**src/rtl/fetch_pkg.sv**
```systemverilog
// fetch_pkg -- shared types and constants for the instruction-fetch slice.
//
// Contents:
//   INSTR_BYTES    byte stride between consecutive instructions
//   fetch_state_e  fetch controller state (FS_RUN, FS_FAULT)
//   fetch_entry_t  one queued {pc, instr} pair handed to decode
package fetch_pkg;

    localparam int INSTR_BYTES = 4;

    typedef enum logic [0:0] {
        FS_RUN   = 1'b0,
        FS_FAULT = 1'b1
    } fetch_state_e;

    typedef struct packed {
        logic [31:0] pc;
        logic [31:0] instr;
    } fetch_entry_t;

endpackage

```
**src/rtl/fetch_queue.sv**
```systemverilog
// fetch_queue -- small synchronous FIFO of fetch_entry_t.
//
// Ports:
//   clk        in   core clock, rising edge
//   rst        in   asynchronous, active-high reset (empties the queue)
//   flush      in   synchronous flush; wins over push and pop
//   push       in   write push_data at the tail this edge
//   push_data  in   entry to write
//   pop        in   drop the head entry this edge
//   head       out  head entry, all zeros when the queue is empty
//   empty      out  no entries held
//   full       out  QUEUE_DEPTH entries held
//
// Push and pop may both be asserted on a full queue: the slot being vacated
// by the pop is the one the push writes, and the head read is combinational
// from the old contents, so the entry count stays unchanged.
module fetch_queue
    import fetch_pkg::*;
#(
    parameter int QUEUE_DEPTH = 2
) (
    input  logic         clk,
    input  logic         rst,
    input  logic         flush,
    input  logic         push,
    input  fetch_entry_t push_data,
    input  logic         pop,
    output fetch_entry_t head,
    output logic         empty,
    output logic         full
);

    localparam int AW = $clog2(QUEUE_DEPTH);
    localparam logic [AW:0] PTR_ONE = 1;

    fetch_entry_t mem [QUEUE_DEPTH];

    // Extra MSB on each pointer tells a full queue from an empty one when
    // the index bits coincide.
    logic [AW:0] wr_ptr;
    logic [AW:0] rd_ptr;

    // NOTE: sequential state uses non-blocking (<=) assignments so every
    // register samples pre-edge values regardless of block ordering.
    always_ff @(posedge clk or posedge rst) begin
        if (rst) begin
            wr_ptr <= '0;
            rd_ptr <= '0;
        end else if (flush) begin
            wr_ptr <= '0;
            rd_ptr <= '0;
        end else begin
            if (push) wr_ptr <= wr_ptr + PTR_ONE;
            if (pop)  rd_ptr <= rd_ptr + PTR_ONE;
        end
    end

    // NOTE: the storage array has no reset; the pointers alone define which
    // slots are meaningful, and the head output is masked when empty.
    always_ff @(posedge clk) begin
        if (push && !flush) mem[wr_ptr[AW-1:0]] <= push_data;
    end

    assign empty = (wr_ptr == rd_ptr);
    assign full  = (wr_ptr[AW] != rd_ptr[AW]) &&
                   (wr_ptr[AW-1:0] == rd_ptr[AW-1:0]);
    assign head  = empty ? '0 : mem[rd_ptr[AW-1:0]];

endmodule

```
**src/rtl/fetch_unit.sv**
```systemverilog
// fetch_unit -- instruction-fetch initiator with a small decode-side queue.
//
// Ports:
//   clk             in   core clock, rising edge
//   rst             in   asynchronous, active-high reset
//   imem_addr       out  byte fetch address (always equal to fetch_pc)
//   imem_instr      in   instruction word at imem_addr, same cycle
//   redirect_valid  in   replace PC and flush the queue
//   redirect_pc     in   new fetch target, must be word aligned
//   out_valid       out  queue head valid
//   out_ready       in   decode accepts the head
//   out_pc          out  head PC (0 when nothing is held)
//   out_instr       out  head instruction (0 when nothing is held)
//   fault           out  sticky misaligned-redirect flag, cleared only by rst
//   perf_fetched    out  enqueued-instruction count
//   perf_stall      out  cycles stalled on a full queue
//
// Build option FETCH_PERF_EN: when defined, perf_fetched/perf_stall are live
// wrapping 32-bit counters; otherwise both outputs are tied to zero.
module fetch_unit
    import fetch_pkg::*;
#(
    parameter logic [31:0] RESET_PC    = 32'h0000_0000,
    parameter int          QUEUE_DEPTH = 2
) (
    input  logic        clk,
    input  logic        rst,
    output logic [31:0] imem_addr,
    input  logic [31:0] imem_instr,
    input  logic        redirect_valid,
    input  logic [31:0] redirect_pc,
    output logic        out_valid,
    input  logic        out_ready,
    output logic [31:0] out_pc,
    output logic [31:0] out_instr,
    output logic        fault,
    output logic [31:0] perf_fetched,
    output logic [31:0] perf_stall
);

    fetch_state_e state_q;
    fetch_state_e state_d;
    logic [31:0]  fetch_pc;
    fetch_entry_t head;
    fetch_entry_t new_entry;
    logic         q_empty;
    logic         q_full;
    logic         deq;
    logic         enq;
    logic         redirect_hit;
    logic         misaligned;

    // Redirects only act while running; in FS_FAULT they are ignored.
    assign redirect_hit = (state_q == FS_RUN) && redirect_valid;
    assign misaligned   = (redirect_pc[1:0] != 2'b00);

    assign out_valid = (state_q == FS_RUN) && !q_empty;
    assign deq       = out_valid && out_ready;
    // A full queue can still accept when the head leaves in the same cycle.
    assign enq       = (state_q == FS_RUN) && !redirect_valid && (!q_full || deq);

    assign new_entry = '{pc: fetch_pc, instr: imem_instr};

    fetch_queue #(
        .QUEUE_DEPTH (QUEUE_DEPTH)
    ) u_queue (
        .clk       (clk),
        .rst       (rst),
        .flush     (redirect_hit),
        .push      (enq),
        .push_data (new_entry),
        .pop       (deq),
        .head      (head),
        .empty     (q_empty),
        .full      (q_full)
    );

    assign out_pc    = head.pc;
    assign out_instr = head.instr;
    assign imem_addr = fetch_pc;
    assign fault     = (state_q == FS_FAULT);

    // State register.
    always_ff @(posedge clk or posedge rst) begin
        if (rst) state_q <= FS_RUN;
        else     state_q <= state_d;
    end

    // Next-state logic: FS_FAULT is absorbing until reset.
    always_comb begin
        // NOTE: default assigned first so no path leaves state_d unassigned
        // (which would infer a latch).
        state_d = state_q;
        if (redirect_hit && misaligned) state_d = FS_FAULT;
    end

    // Sequential PC; a misaligned redirect leaves it untouched.
    always_ff @(posedge clk or posedge rst) begin
        if (rst)                             fetch_pc <= RESET_PC;
        else if (redirect_hit && !misaligned) fetch_pc <= redirect_pc;
        else if (enq)                         fetch_pc <= fetch_pc + 32'(INSTR_BYTES);
    end

`ifdef FETCH_PERF_EN
    logic stall;

    assign stall = (state_q == FS_RUN) && q_full && !deq && !redirect_valid;

    always_ff @(posedge clk or posedge rst) begin
        if (rst) begin
            perf_fetched <= '0;
            perf_stall   <= '0;
        end else begin
            if (enq)   perf_fetched <= perf_fetched + 32'd1;
            if (stall) perf_stall   <= perf_stall + 32'd1;
        end
    end
`else
    assign perf_fetched = '0;
    assign perf_stall   = '0;
`endif

endmodule

```
**config.mk**
```make
export PLATFORM = ihp-sg13g2
export DESIGN_NAME = fetch_unit
export DESIGN_NICKNAME = d
export VERILOG_FILES = /design/src/rtl/fetch_pkg.sv /design/src/rtl/fetch_queue.sv /design/src/rtl/fetch_unit.sv
export SDC_FILE = /design/constraint.sdc
export NUM_CORES = 1
export LEC_CHECK = 0
export BUFFER_PORTS_ARGS = -buffer_cell sg13g2_buf_2
export CAP_MARGIN = 20
export CORE_MARGIN = 17
export CORE_UTILIZATION = 49
export DETAILED_ROUTE_END_ITERATION = 12
export PLACE_DENSITY_LB_ADDON = 0.1
export SYNTH_ARGS = -nofsm -noshare
export SYNTH_HDL_FRONTEND = slang
export SYNTH_SLANG_ARGS = --single-unit
export TNS_END_PERCENT = 50
```
**constraint.sdc**
```tcl
create_clock -name clk -period 1.2 [get_ports clk]
set_clock_uncertainty 0.05 [all_clocks]
set_input_delay 0.06 -clock clk [delete_from_list [all_inputs] [get_ports clk]]
set_output_delay 0.06 -clock clk [all_outputs]
set_load 0.03 [all_outputs]
```
# Word level (Yosys, flattened, before mapping)
# Memories as Yosys holds them, arrays and structs flattened.
# Cells that the tools add are included.
[op_classes]
addsub = 3
n_reduce_logical = 19
n_eq_ne = 3
bitwise_logic = 1
n_mux = 9
[op_table]
columns = ["cell", "count"]
rows = [
  ["$mux W32", 2],
  ["$mux W64", 1],
  ["$add A32 B3 Y32 const B", 1],
  ["$logic_and A1 B1 Y1", 9],
  ["$mux W2", 4],
  ["$reduce_bool A2 Y1", 4],
  ["$logic_not A1 Y1", 5],
  ["$add A2 B1 Y2 const B", 2],
  ["$eq A2 B2 Y1", 1],
  ["$mux W1", 2],
  ["$eq A1 B1 Y1", 1],
  ["$logic_or A1 B1 Y1", 1],
  ["$ne A1 B1 Y1", 1],
  ["$not A1 Y1", 1],
]
[totals]
ramBits = 128
elab_cells = 40
n_memories = 1
register_bits = 37
[mem_list]
columns = ["name", "words", "word_bits", "read_ports", "rd_ports_with_merged_regs", "wr", "line", "text"]
rows = [
  ["u_queue.mem", 2, 64, 1, 0, 1, "fetch_queue.sv:36", "fetch_entry_t mem [QUEUE_DEPTH];"],
]

# Logic depth before layout (Yosys ltp)
[depth]
word_depth = 9
mapped_depth = 9
ltp_nobuf = 5

# Hierarchy
# Synthesis repeated with hierarchy kept, for this count alone.
[unflattened]
cells_unflattened = 818
area_unflattened_um2 = 15574.6
[by_module_without_submodules]
columns = ["module", "seq_area_each_um2", "area_per_inst_um2", "cells_each", "instances"]
rows = [
  ["fetch_queue", 6466.5, 11525.1, 507, 1],
  ["fetch_unit", 1518.7, 4049.5, 311, 1],
]

# Worst setup path before layout
# Ideal clock, no wire load.
[synth_path]
path_kind = "register to register"
start = "reg fetch_pc[4], in the netlist imem_addr[4]"
end = "reg fetch_pc[31], in the netlist imem_addr[31]"
stages_incl_launch_ff = 9
period_less_slack_ps = 1417
slack_ps = -217
path_buffers = 3
t_arrival_ps = 1234
setup_ps = 133
required_ps = 1017
cell_sequence = "dfrbpq_1 -> buf_8 -> and4_1 -> buf_8 -> and4_1 -> buf_8 -> and4_2 -> nand3b_1 -> nand4_1"
[synth_between]
elab_chain_cells = 3
[synth_rtl]
columns = ["item", "line", "text"]
rows = [
  ["from (decl)", "fetch_unit.sv:43", "logic [31:0] fetch_pc;"],
  ["from (signal assigned)", "fetch_unit.sv:100", "else if (redirect_hit && !misaligned) fetch_pc <= redirect_pc;"],
  ["from (signal assigned)", "fetch_unit.sv:101", "else if (enq) fetch_pc <= fetch_pc + 32'(INSTR_BYTES);"],
  ["$add A32 B3 Y32", "fetch_unit.sv:101", ""],
  ["$mux W32", "fetch_unit.sv:101", ""],
  ["$mux W32", "fetch_unit.sv:100", ""],
]
# No other way between the ends. The select of a mux whose other input is x is not followed.
# A chain may end at the register's enable or synchronous reset.

# Worst setup path after layout
[layout_path]
start = "reg u_queue.wr_ptr[1]"
end = "out out_instr[16]"
[layout_between]
elab_chain_cells = 2
[layout_rtl]
columns = ["item", "line", "text"]
rows = [
  ["from (decl)", "fetch_queue.sv:40", "logic [AW:0] wr_ptr;"],
  ["from (signal assigned)", "fetch_queue.sv:53", "if (push) wr_ptr <= wr_ptr + PTR_ONE;"],
  ["$eq A2 B2 Y1", "fetch_queue.sv:64", "assign empty = (wr_ptr == rd_ptr);"],
  ["$mux W64", "fetch_queue.sv:67", "assign head = empty ? '0 : mem[rd_ptr[AW-1:0]];"],
  ["to (decl)", "fetch_unit.sv:35", "output logic [31:0] out_instr,"],
]
# No other way between the ends.

==> impl_results.md <==
- Post-Synthesis Cells: 826
- P&R area growth vs syn: 52.3%
- Clk buf depth: 3
- Number of global-route vias before repair: 7451
- TritonRoute pass-1 iters: 4
- Yosys reg bits: 159
- Placed Instances: 1183
- Most common cell after layout, fill and taps aside: dfrbpq_1
- Clock sink count: 159
- Cell area after layout: 23000 um2
- Slew margin rel.: 90.5%
- Worst hold slack: 0.0480 ns
- Delay-heaviest family, CP: buffers and inverters
- Post-synth cell types: 32
- Seq/Total Area, Yosys: 51.7%
- CP arrival: 1.33 ns
- Max Cap Violations: 0
- Final net count: 1399
- Total vias in the final route: 7129
- Worst R2R Path Depth: 10
- Fillers: 1148
- # DRC: 0
- Setup WS pre-CTS: -0.168 ns
- Setup crit end kind: output port
- Layout Cells excl Fill: 1333
- Initial core utilization: 50.7%
- Ys Warns: 1
- Min cycle time layout: 1.44 ns
- Initial antenna violation count: 0
- Largest net degree at the start of global routing: 17
- Most frequent cells in the layout: dfrbpq_1 (150), buf_2 (126), tiehi (124)
- Routed length per instance: 26.4 um
- RSZ-0062 raised after global routing: true
- Slowest stage delay, CP: 0.19 ns
- Pleak: 670 nW
- Detail Placement HPWL: 24600 um
- Global Route Usage Sum: 10.3%
- Reg2reg start: u_queue.wr_ptr[1]$_DFFE_PP0P_
- CP Launch Point: u_queue.wr_ptr[1]$_DFFE_PP0P_
- CP Max Fanout: 8
- H-tree depth: 5
- Reg clk slew, reported paths: 0.03 ns
- Placed instance area: 17900 um2
- Metal2 Usage GRT: 26.9%
- Metal3 usage: 15.3%
- Drt via density: 5.35
- Number of max-fanout violations in the final report: 1
- Setup TNS: -28.85 ns
- Die area: 43800 um2
- Worst-skew pair later-pin latency: 0.37 ns
- Placer Congestion: 0.553
- Violated checks: max-fanout violations, negative setup slack
- Root Buffer: buf_8
- Remaining antenna violation count: 0
- Max frequency: 0.696 GHz
- Buf/Inv on CP: 5
- Fin util: 77.3%
- Critical Path Sink: out_instr[16]
- HP Class: primary input to flip-flop
- Grt ovf: 0
- VDD IR max: 10.7 mV
- Die height: 209 um
- Final setup violating endpoints: 217
- Post-Syn Area per Cell: 18.2 um2
- Placeable Area: 29700 um2
- First-pass GRT wire length: 52600 um
- CP Data Required Time: 1.09 ns
- Measured slew at the worst slew-check pin: 0.239 ns
- RR Endpoint: imem_addr[19]$_DFFE_PP0P_
- Slew Viols, Final: 0
- Tot Pwr: 17.7 mW
- I/O pin cnt: 230
- Final antenna diode count: 0
- Layer with the highest usage: Metal2
- P per Cell Area: 769 nW/um2
- Synth Cell Area: 15100 um2
- Critical path type: flip-flop to output port
- Synth Flop Type: dfrbpq_1
- Grt Metal4 use: 0.240%
- # port buffers: 161
- Number of CTS-inserted buffers: 49
- WL final: 35200 um
- Tapcell count: 0
- Rows: 45
- Share of cells above drive strength 1: 30.2%
- Crit share post-route: 120%
- Outcome: complete, but fails checks
- DRT iter0 DRCs: 309
- Chip Width: 209 um
- Worst Slack Setup Final: -0.237 ns
- Final hold violation count: 0
- Instance count on the critical path: 8
- R2r setup slk: -0.18 ns
- Startpoint Class: flip-flop
- CP max-delay cell: dfrbpq_2
- Worst-path cell chain: xnor2_1 -> buf_1 -> nor2b_2 -> buf_8 -> buf_16 -> buf_1 -> nor2_2 -> buf_8
- CTS tree: built
-- cell usage after synthesis (6+ instances only) --
cell / instances / area (um2)
a21oi_1: 74 / 671
nor2_1: 79 / 573
o21ai_1: 41 / 372
buf_2: 6 / 54.4
nand4_1: 11 / 120
buf_4: 11 / 160
nor2b_1: 66 / 599
mux2_1: 108 / 1960
nand3_1: 30 / 272
buf_8: 23 / 543
xnor2_1: 6 / 87.1
buf_1: 94 / 682
inv_1: 15 / 81.6
or3_1: 8 / 102
xor2_1: 6 / 87.1
dfrbpq_1: 159 / 7790
nand2_1: 28 / 203
a22oi_1: 28 / 304
-- repair_timing --
item,4_1_cts,5_1_grt
setup buffers,36,18
pin swaps,62,27
hold endpoints to repair,98,0
resized for setup,251,76
hold buffers,65,0
setup endpoints to repair,190,216
-- logic make-up after synthesis --
group | synth area share [%]
AO/OA/AOI/OAI | 8.94
XOR/XNOR | 1.16
buffers and inverters | 10.4
flip-flops | 51.7
multiplexers | 13.3
other | 0.0963
AND/OR/NAND/NOR | 14.5
-- report_power, final --
group          switching [mW]  internal [mW]
registers               0.223           8.04
clock network            1.78           3.98
logic                    1.87           1.76
-- worst min-delay path by stage --
stage,depth (start not counted),slack (ns),from,to
finish,5,0.05,redirect_pc[0],fault$_DFFE_PP0P_
global route,5,0.07,redirect_pc[0],fault$_DFFE_PP0P_
CTS,5,0.04,redirect_pc[0],fault$_DFFE_PP0P_
detailed placement,3,0.18,redirect_pc[4],imem_addr[4]$_DFFE_PP0P_
global placement,3,0.17,redirect_pc[4],imem_addr[4]$_DFFE_PP0P_
floorplan,2,0.10,redirect_pc[4],imem_addr[4]$_DFFE_PP0P_
-- area by class of cell --
cell class / instances / area [um2] / area share [%]
timing repair buffer: 399 / 6120 / 26.7
multi-input combinational: 515 / 6030 / 26.2
clock inverter: 1 / 5.44 / 0.0237
sequential: 159 / 7810 / 34.0
inverter: 15 / 81.6 / 0.356
clock buffer: 52 / 1530 / 6.65
tie: 192 / 1390 / 6.07
-- state kept, by name (all words and copies together) (netlist names) --
| name | flops |
|---|---|
| imem_addr | 30 |
| u_queue.mem | 124 |
| fault | 1 |
| u_queue.rd_ptr | 2 |
| u_queue.wr_ptr | 2 |
-- per-layer routing --
layer   share of wire [%]  wire length [um]
Metal2                 55             19500
Metal3                 41             14400
Metal4                3.6              1270
Metal5              0.060                21
-- tightest hold or removal path, stage by stage --
cell and delay [ns]:
buf_2 0.05, nor3_1 0.03, buf_2 0.09, buf_4 0.11
nor2_1 0.05
Power figures use the tool's default switching activity.
